--- src/rtl/led_pattern_gen.sv ---
// led_pattern_gen
//   Board LED bank driver: steps a pattern register at a programmable rate,
//   offers four patterns (alternate-toggle, rotate-left, bounce, binary count)
//   and dims the whole bank with a free-running PWM.
//
// Ports
//   i_clk      system clock
//   i_rst      asynchronous, active-high reset
//   i_en       1 runs the step timer, 0 freezes timer and pattern
//   i_mode     0 toggle, 1 rotate-left, 2 bounce, 3 binary count
//   i_speed    step period is divided by 2^speed
//   i_duty     brightness, 0 = off, all-ones = fully on
//   o_step     one-cycle pulse on each pattern step
//   o_pattern  logical pattern, active-high, registered
//   o_nled     pad drive after PWM and polarity, registered
//
// Bounce direction
//   state    | meaning
//   DIR_UP   | lit bit moves toward bit NUM_LEDS-1
//   DIR_DOWN | lit bit moves toward bit 0
module led_pattern_gen #(
  parameter int NUM_LEDS         = 6,
  parameter int TICKS_PER_SECOND = 27_000_000,
  parameter int STEPS_PER_SECOND = 2,
  parameter int ACTIVE_LOW       = 1,
  parameter int PWM_BITS         = 4
) (
  input  logic                i_clk,
  input  logic                i_rst,
  input  logic                i_en,
  input  logic [1:0]          i_mode,
  input  logic [1:0]          i_speed,
  input  logic [PWM_BITS-1:0] i_duty,
  output logic                o_step,
  output logic [NUM_LEDS-1:0] o_pattern,
  output logic [NUM_LEDS-1:0] o_nled
);

  localparam logic [31:0] BASE_PERIOD = 32'(TICKS_PER_SECOND / STEPS_PER_SECOND);
  localparam logic [NUM_LEDS-1:0] LEDS_OFF =
    (ACTIVE_LOW != 0) ? {NUM_LEDS{1'b1}} : {NUM_LEDS{1'b0}};

  typedef enum logic {DIR_UP, DIR_DOWN} dir_t;

  function automatic logic [NUM_LEDS-1:0] seed(input logic [1:0] mode);
    logic [NUM_LEDS-1:0] s;
    s = '0;
    case (mode)
      2'd0: for (int i = 0; i < NUM_LEDS; i += 2) s[i] = 1'b1;
      2'd1, 2'd2: s[0] = 1'b1;
      default: s = '0;
    endcase
    return s;
  endfunction

  logic [31:0]         r_cnt;
  logic                r_step;
  logic [NUM_LEDS-1:0] r_pattern;
  logic [NUM_LEDS-1:0] r_nled;
  logic [PWM_BITS-1:0] r_pwm_cnt;
  logic [1:0]          r_applied_mode;
  dir_t                r_dir;

  logic [31:0]         w_shifted;
  logic [31:0]         w_period;
  logic                w_fire;
  logic [NUM_LEDS-1:0] w_adv_pattern;
  dir_t                w_adv_dir;
  logic                w_on;
  logic [NUM_LEDS-1:0] w_nled_next;

  // Only the shift by speed is done at runtime; the base period is elaborated.
  assign w_shifted = BASE_PERIOD >> i_speed;
  assign w_period  = (w_shifted == 32'd0) ? 32'd1 : w_shifted;
  // >= rather than == so a mid-count speed-up fires on the next edge.
  assign w_fire    = i_en && (r_cnt >= (w_period - 32'd1));

  always_comb begin
    w_adv_pattern = r_pattern;
    w_adv_dir     = r_dir;
    case (r_applied_mode)
      2'd0: w_adv_pattern = ~r_pattern;
      2'd1: w_adv_pattern = {r_pattern[NUM_LEDS-2:0], r_pattern[NUM_LEDS-1]};
      2'd2: begin
        // Reverse at the end and move in the same step, so no end is held twice.
        if (r_dir == DIR_UP) begin
          if (r_pattern[NUM_LEDS-1]) begin
            w_adv_dir     = DIR_DOWN;
            w_adv_pattern = r_pattern >> 1;
          end else begin
            w_adv_pattern = r_pattern << 1;
          end
        end else begin
          if (r_pattern[0]) begin
            w_adv_dir     = DIR_UP;
            w_adv_pattern = r_pattern << 1;
          end else begin
            w_adv_pattern = r_pattern >> 1;
          end
        end
      end
      default: w_adv_pattern = r_pattern + NUM_LEDS'(1);
    endcase
  end

  // All-ones duty is forced fully on; the compare alone would leave one dark slot.
  assign w_on        = (&i_duty) | (r_pwm_cnt < i_duty);
  assign w_nled_next = (r_pattern & {NUM_LEDS{w_on}}) ^ LEDS_OFF;

  always_ff @(posedge i_clk or posedge i_rst) begin
    if (i_rst) begin
      r_cnt          <= '0;
      r_step         <= 1'b0;
      r_pattern      <= seed(2'd0);
      r_nled         <= LEDS_OFF;
      r_pwm_cnt      <= '0;
      r_applied_mode <= 2'd0;
      r_dir          <= DIR_UP;
    end else begin
      r_pwm_cnt <= r_pwm_cnt + PWM_BITS'(1);
      r_nled    <= w_nled_next;
      if (w_fire) begin
        r_cnt  <= '0;
        r_step <= 1'b1;
        // A new mode only takes effect at a step, and that step just seeds it.
        if (i_mode != r_applied_mode) begin
          r_pattern      <= seed(i_mode);
          r_applied_mode <= i_mode;
          r_dir          <= DIR_UP;
        end else begin
          r_pattern <= w_adv_pattern;
          r_dir     <= w_adv_dir;
        end
      end else begin
        r_step <= 1'b0;
        if (i_en) r_cnt <= r_cnt + 32'd1;
      end
    end
  end

  assign o_step    = r_step;
  assign o_pattern = r_pattern;
  assign o_nled    = r_nled;

endmodule

--- config.mk ---
export PLATFORM = ihp-sg13g2
export DESIGN_NAME = led_pattern_gen
export DESIGN_NICKNAME = d
export VERILOG_FILES = /design/src/rtl/led_pattern_gen.sv
export SDC_FILE = /design/constraint.sdc
export NUM_CORES = 1
export LEC_CHECK = 0
export CORE_MARGIN = 30
export CORE_UTILIZATION = 35
export CTS_BUF_LIST = sg13g2_buf_8
export CTS_CLUSTER_SIZE = 4
export DETAILED_ROUTE_END_ITERATION = 8
export DONT_BUFFER_PORTS = 1
export GPL_ROUTABILITY_DRIVEN = 0
export MAX_ROUTING_LAYER = Metal4
export PLACE_DENSITY_LB_ADDON = 0.08
export SYNTH_ARGS = -nofsm -noshare
export SYNTH_HDL_FRONTEND = slang
export SYNTH_SLANG_ARGS = --single-unit
--- constraint.sdc ---
create_clock -name i_clk -period 2.1 [get_ports i_clk]
set_input_delay 0.42 -clock i_clk [delete_from_list [all_inputs] [get_ports i_clk]]
set_output_delay 0.42 -clock i_clk [all_outputs]
set_load 0.005 [all_outputs]
==> results of run 1 <==
-- metrics by stage --
stage	power, uW	hold WS, ps	cell area, sq um
final	2970	284	6220
after detailed placement	2420	278	5980
after global placement	2420	277	5980
after global routing	3150	269	6220
after floorplan	2230	260	5970
after CTS	3010	283	6220
-- cell type report --
cell class                      count  area [sq um]
Timing Repair Buffer               31           225
Clock buffer                        9           212
Sequential cell                    52          2550
Multi-Input combinational cell    304          3070
Fill cell                        1091         10500
Clock inverter                      4          21.8
Inverter                           26           143
-- routing by layer --
| layer | GRT usage, % | share of wire [%] |
|---|---|---|
| Metal3 | 7.19 | 47 |
| Metal2 | 10.0 | 51 |
| Metal5 | - | 0 |
| Metal4 | 0 | 1.8 |
-- worst paths after layout --
path / startpoint / to / slack [ps] / cells after the start
setup / recovery: r_cnt[18] / o_pattern[4] / 410 / 9
hold reg to reg: r_pwm_cnt[3] / r_pwm_cnt[3] / 280 / 1
max in group asynchronous: i_rst / r_applied_mode[1] / 1140 / 3
min in group asynchronous: i_rst / r_pwm_cnt[0] / 450 / 1
hold / removal: r_pwm_cnt[3] / r_pwm_cnt[3] / 280 / 1
setup reg to reg: r_cnt[18] / o_pattern[4] / 410 / 9
-- worst max-delay path, stage by stage, from the launching register on --
cell      delay (ps)
dfrbpq_1         210
buf_1            120
nor2b_1           90
a22oi_1          100
or2_1            100
nand4_1          230
a21oi_2          210
a21oi_2          180
buf_1            170
mux2_1           160
-- cell families after synthesis --
logic type / after synthesis
AND/OR/NAND/NOR: 191
buffers and inverters: 46
flip-flops: 52
XOR/XNOR: 29
multiplexers: 9
AO/OA/AOI/OAI: 75
-- layout by cell type (no fill, tap or decap), drive strengths merged, types with 8 or more instances in the layout --
cell type,netlist,final
nor2b,18,18
xnor2,15,15
nand4,16,16
dfrbpq,52,52
nand3,25,25
nor3,11,11
nor4,10,10
mux2,9,9
inv,26,30
nand2b,8,8
or2,8,8
o21ai,40,40
nor2,45,45
buf,20,40
xor2,14,14
nand2,25,25
a21oi,23,23
-- sequential cells by signal, summed over array words and instances (netlist names) --
register	count
r_pwm_cnt	4
r_applied_mode	2
r_dir	1
o_pattern	6
o_step	1
r_cnt	32
o_nled	6
-- where the power goes --
group,switching (uW),total [uW],internal [uW]
Combinational,433,713,280
Sequential,109,1680,1570
Clock,257,579,322
==> results.md, run 1 <==
* Synth top area share at 42.7%
* Cts hold-fix bufs at 0
* Post-synth top flop: dfrbpq_1
* Synth Net Count at 413
* Commonest cells in the synthesized netlist: dfrbpq_1 (52), nor2_1 (43), o21ai_1 (40)
* Critical path data required time at 2160 ps
* Taps Inserted at 0
* DR WL Metal3 at 5.25 mm
* Crit path arrival time at 1750 ps
* DIE AREA at 36300 sq um
* Initial antenna violation count at 0
* Count leader, synth: dfrbpq_1
* Grt ovf at 0
* Area Overhead vs Synth at 4.10%
* Final WL at 11.2 mm
* Die X at 191 um
* Worst slew pin tran at 357 ps
* Startpoint types: flop
* Fmax at 590 MHz
* Outcome: complete, no violations
* Clock Tree Buf Depth at 2
* Synthesized cell area at 5970 sq um
* Clock Skew at 4.37 ps
* CTS resizes at 0
* Syn_area_per_cell at 14.9 sq um
* # IOs at 24
* Worst-path clk slew at 30 ps
* Initial core utilization at 35.7%
* CTS tree: done
* Period Utilization, post-route at 80.7%
* Unrepaired setup endpoints after global routing: false
* Metal4 routed WL at 196 um
* Crit Path Category: reg2reg
* DRC violations left at 0
* Number of port buffers at 0
* Fin cells at 426
* CP endpoint kind: flop
* Sequential area share after synthesis at 42.7%
* Largest area contributor in the netlist: dfrbpq_1
* Leak at 0.674 uW
* Combinational family with the most area after synthesis: simple AND/OR/NAND/NOR gates
* Pre-CTS setup slack at 265 ps
* Worst-path fanout max at 7
* Root Driver: buf_8
* Setup Total Neg Slack at 0 ps
* Final HPWL from detailed placement at 8.40 mm
* Largest net degree at the start of global routing at 20
* Power density over cell area at 478 nW/um^2
* Die height at 191 um
* Global-route wire length before repair at 17.9 mm
* GRT Overall Usage at 5.86%
* Clock Latency Late Sink at 180 ps
* Total number of vias at 2758
* Wirelength per Cell at 26.2 um
* Placed Cells at 413
* Final Slew Violations at 0
* Yosys cell types at 35
* DRT iter0 DRCs at 165
* Number of post-CTS setup repair buffers at 0
* Peak VDD IR at 3000 uV
* Area contributors post-synth: dfrbpq_1 (43%), o21ai_1 (6.1%), nor2_1 (5.2%), nand3_1 (3.8%), xnor2_1 (3.6%)
* Vias in the first global route at 2840
* Max_cap viols at 0
* Final Hold Vio Count at 0
* Metal2 wire length at 5.73 mm
* Compound-Gate Fraction of Synth Area at 12.2%
* Max-Slew Margin vs Limit at 85.8%
* Pre-Repair DR Iteration Count at 4
* Hold/Removal Path Class: reg2reg
* Layout cell share with drive strength beyond 1 at 3.99%
* Final net count at 435
* Mapped Cells at 402
* Final setup viols at 0
* Post-synthesis simple-gate area fraction at 29.4%
* XOR/XNOR Fraction of Synth Area at 7.05%
* Min Tclk post-route at 1690 ps
* Clk sinks at 52
* Yosys warning count at 1
* Final worst slack at 406 ps
* Htree depth at 3
* ANT cells at 0
* Flops & latches, synth at 52
* Core area at 16700 sq um
* Post-synthesis mux area share at 2.73%
* Core Util, Final at 37.2%
* Detail Route Antenna Nets at 0
* Max-fanout violation count at 0
* Vias per cell at 6.47
* CTS Buf Count at 9
* Rows at 34
Note: power is estimated with default switching activity, not from simulation.
==> run 2, diff against run 1 <==
clock period = 1.4 ns   (was 2.1 ns; I/O delays follow)
==> run 2 against run 1 <==
  * The flow now finishes with violations (setup timing)
  * Sequential share of layout area shrank 5.4 points
  * Combinational power rose by 89%
  * Die area is the same
  * First-iteration DRC count down 40%
  * Cell count is 17% higher
  * Design area up 16%
  * Critical path type unchanged
  * Critical endpoint is now r_cnt[20]
==> results.md, run 2 (synthesis results as in run 1) <==
* DIE AREA at 36300 sq um
* Max-Slew Margin vs Limit at 84.3%
* Global-route wire length before repair at 18.7 mm
* Clock Tree Buf Depth at 2
* Metal2 wire length at 6.46 mm
* Initial core utilization at 35.7%
* Final Hold Vio Count at 0
* Metal4 routed WL at 213 um
* Wirelength per Cell at 24.2 um
* Final Power at 4730 uW
* Hold path endpoint: r_cnt[24]
* Failing checks: setup timing
* Final worst slack at -0.158 ps
* Max FFs per register at 32
* Reg with most FFs: r_cnt
* Outcome: finished, violations left
* Period Utilization, post-route at 100%
* Placed Cells at 468
* CP startpoint: r_cnt[8]
* Worst r2r dst: r_cnt[20]
* Taps Inserted at 0
* Reg2reg start: r_cnt[8]
* Final Slew Violations at 0
* Final setup viols at 1
* Most common cell after layout, fill and taps aside: buf_1
* Vias per cell at 5.91
* Worst-path fanout max at 5
* Unrepaired setup endpoints after global routing: true
* Flop2flop setup slack at -0.2 ps
* Root Driver: buf_8
* Number of port buffers at 0
* Final WL at 12.0 mm
* Rows at 34
* Critical path data required time at 1450 ps
* Reg2reg path depth at 9
* CP endpoint kind: flop
* Power density over cell area at 655 nW/um^2
* # IOs at 24
* Worst-path clk slew at 30 ps
* Clk sinks at 52
* Cts hold-fix bufs at 0
* Final net count at 507
* DRT iter0 DRCs at 99
* CTS tree: done
* Crit Path Category: reg2reg
* Hold WS at 157 ps
* Startpoint types: flop
* Hold/Removal Path Class: in2reg
* Max_cap viols at 0
* DR WL Metal3 at 5.35 mm
* Peak VDD IR at 7160 uV
* Largest net degree at the start of global routing at 20
* Initial antenna violation count at 0
* DRC violations left at 0
* Area Overhead vs Synth at 20.9%
* Most frequent cells in the layout: buf_1 (72), o21ai_1 (40), dfrbpq_1 (40)
* Number of fill cells at 1057
* Layout cell share with drive strength beyond 1 at 19.1%
* Min Tclk post-route at 1400 ps
* Leak at 0.625 uW
* Pre-Repair DR Iteration Count at 4
* Htree depth at 3
* Hold path depth at 1
* Detail Route Antenna Nets at 0
* Final HPWL from detailed placement at 8.97 mm
* Core area at 16700 sq um
* CTS Buf Count at 9
* Worst slew pin tran at 395 ps
* Fmax at 714 MHz
* Clock Skew at 5.62 ps
* Die X at 191 um
* Max-fanout violation count at 0
* Total number of vias at 2943
* Vias in the first global route at 3073
* Die height at 191 um
* ANT cells at 0
* Fin cells at 498
* Clock Latency Late Sink at 180 ps
* Hold Startpoint: i_en
* Crit path arrival time at 1460 ps
* Grt ovf at 0
* GRT Overall Usage at 6.14%
## run 2: worst max-delay path by stage
| stage | end |
|---|---|
| finish | r_cnt[20] |
| CTS | r_applied_mode[1] |
| global placement | r_cnt[10] |
| global route | r_cnt[20] |
| floorplan | r_applied_mode[1] |
| detailed placement | r_applied_mode[1] |
## run 2: routing by layer
metal	track usage [%]	share of wire [%]	vias to the layer above
Metal5	-	0	-
Metal4	0	1.8	0
Metal3	7.45	44	36
Metal2	10.6	54	1286
Metal1	-	-	1621
## run 2: metrics by stage
step | util [%] | instance area, sq um | TNS [ps] | setup WS [ps]
global route | 43.2 | 7220 | -3640 | -138
floorplan | - | 6080 | -734 | -87.3
global placement | 39.2 | 6560 | -980 | -59.9
CTS | 40.8 | 6820 | -279 | -27.4
finish | 43.2 | 7220 | -0.158 | -0.158
detailed placement | 39.2 | 6560 | -2490 | -108
## run 2: power breakdown
group          switching, uW  internal (uW)  total (uW)
combinational            741            613        1350
clock                    381            482         863
sequential               147           2360        2510
total                   1270           3460        4730
## run 2: layout make-up
type | count | area (sq um) | area share, %
Sequential cell | 52 | 2570 | 35.6
Multi-Input combinational cell | 304 | 3230 | 44.7
Timing Repair Buffer | 103 | 1040 | 14.4
Clock inverter | 4 | 21.8 | 0.302
Inverter | 26 | 147 | 2.04
Clock buffer | 9 | 212 | 2.94
## run 2: repair_timing
| item | in CTS | in global routing |
|---|---|---|
| setup buffers | 3 | 16 |
| endpoints found under the setup margin | 28 | 40 |
| pin swaps | 3 | 36 |
| gates resized for setup | 4 | 59 |
## run 2: worst max-delay path, cell delays in order (launching register included)
cell and delay [ps]:
dfrbpq_2 190, nand4_1 130, buf_2 110, nor4_2 140
buf_1 120, buf_2 90, and4_2 200, nand3_1 120
xnor2_1 120, nor2_1 50
==> run 3, diff against run 2 <==
clock period = 1.65 ns   (was 1.4 ns; I/O delays follow)
==> run 3 against run 2 <==
  * The run now ends clean
  * Total power decreased by 19%
  * Setup slack improved by 150 ps
  * Critical path depth decreased by 1
  * Clock power decreased by 14%
  * Via count decreased by 6.4%
  * Utilization decreased by 5.2 points
  * Largest cell class unchanged
==> results.md, run 3 (synthesis results as in run 1) <==
* Final Hold Vio Count at 0
* Reg2reg path depth at 8
* Clock Skew at 3.75 ps
* Layout cell share with drive strength beyond 1 at 6.65%
* Final WL at 10.8 mm
* GRT Overall Usage at 5.65%
* Stages on the worst setup path at 8
* Taps Inserted at 0
* Global-route wire length before repair at 17.3 mm
* Rows at 34
* Final HPWL from detailed placement at 8.26 mm
* Initial core utilization at 35.7%
* Final net count at 445
* CP endpoint kind: flop
* CTS resizes at 0
* Leak at 0.670 uW
* Total number of vias at 2755
* Final Slew Violations at 0
* Most common cell after layout, fill and taps aside: dfrbpq_1
* Grt ovf at 0
* Final setup viols at 0
* Hold/Removal Path Class: in2reg
* Period Utilization, post-route at 90.8%
* CTS Buf Count at 9
* Wirelength per Cell at 24.8 um
* Reg2reg start: r_cnt[8]
* Buf/Inv on CP at 1
* DRT iter0 DRCs at 108
* Hold path depth at 1
* Max_cap viols at 0
* Max FFs per register at 32
* Cts hold-fix bufs at 0
* Critical path data required time at 1710 ps
* Delay-heaviest family, CP: simple AND/OR/NAND/NOR gates
* Worst-path clk slew at 30 ps
* Hold WS at 208 ps
* # IOs at 24
* Worst-path fanout max at 4
* Die height at 191 um
* Crit path arrival time at 1560 ps
* Clock Latency Late Sink at 170 ps
* Pre-Repair DR Iteration Count at 4
* Root Driver: buf_8
* Worst slew pin tran at 379 ps
* CTS tree: done
* Vias per cell at 6.32
* Reg with most FFs: r_cnt
* DIE AREA at 36300 sq um
* Max-Slew Margin vs Limit at 84.9%
* Initial antenna violation count at 0
* Startpoint types: flop
* Power density over cell area at 602 nW/um^2
* Clock Tree Buf Depth at 2
* ANT cells at 0
* Largest net degree at the start of global routing at 20
* CP Cell Sequence: nand4_1, nor4_2, nand4_1, buf_2, nor3_2, nand3_1, xor2_1, nor2_2
* Htree depth at 3
* Vias in the first global route at 2829
* Crit-path max cell delay at 220 ps
* Number of fill cells at 1070
* Crit Path Category: reg2reg
* Area Overhead vs Synth at 6.26%
* Unrepaired setup endpoints after global routing: false
* Most frequent cells in the layout: dfrbpq_1 (52), nor2_1 (43), o21ai_1 (40)
* Max-fanout violation count at 0
* Fmax at 668 MHz
* Hold Startpoint: i_en
* Number of port buffers at 0
* Number of post-CTS setup repair buffers at 0
* Min Tclk post-route at 1500 ps
* CP dominant cell by count: nand4_1
* Slowest-stage cell, CP: nand4_1
* Outcome: complete, no violations
* Core area at 16700 sq um
* Clk sinks at 52
* Setup Total Neg Slack at 0 ps
* Peak VDD IR at 3490 uV
* CP startpoint: r_cnt[8]
* Detail Route Antenna Nets at 0
* DRC violations left at 0
* Die X at 191 um
-- run 3: final cells by class --
type	instances	area, sq um	share of cell area (%)
Timing Repair Buffer	41	354	5.58
Multi-Input combinational cell	304	3070	48.3
Sequential cell	52	2550	40.1
Inverter	26	143	2.26
Clock buffer	9	212	3.35
Clock inverter	4	21.8	0.343
-- run 3: worst reg2reg max path: cells and delay by family, from the launching register on --
family	cells	stage delay (ps)
xor+xnor	1	120
buf+inv	1	140
flops	1	210
simple gates	6	920
-- run 3: path summary, 6_finish.rpt --
check	slack, ps	endpoint
min	210	r_cnt[25]
min in group asynchronous	420	o_pattern[0]
max reg2reg	150	r_cnt[31]
min reg2reg	280	r_pwm_cnt[3]
max in group asynchronous	870	r_cnt[26]
max	150	r_cnt[31]
-- run 3: power breakdown --
group,internal [uW],switching [uW],total [uW]
logic,400,546,947
registers,2000,135,2140
clock network,409,328,738
-- run 3: metal layers --
layer / track usage [%] / routed length (um) / vias up
Metal1: - / - / 1501
Metal2: 9.42 / 5380 / 1217
Metal3: 7.11 / 5260 / 37
Metal4: 0 / 187 / 0
Metal5: - / 0 / -
-- run 3: through the flow --
step | total power [uW] | std cells | cell area, sq um | util (%) | setup slack [ps]
finish | 3820 | 436 | 6340 | 38.0 | 152
global route | 4020 | 436 | 6340 | 38.0 | 5.10
CTS | 3860 | 436 | 6340 | 38.0 | 129
detailed placement | 3100 | 423 | 6110 | 36.6 | 17.7
global placement | 3120 | 423 | 6110 | 36.6 | 40.3
floorplan | 2840 | 402 | 5970 | - | 60.1
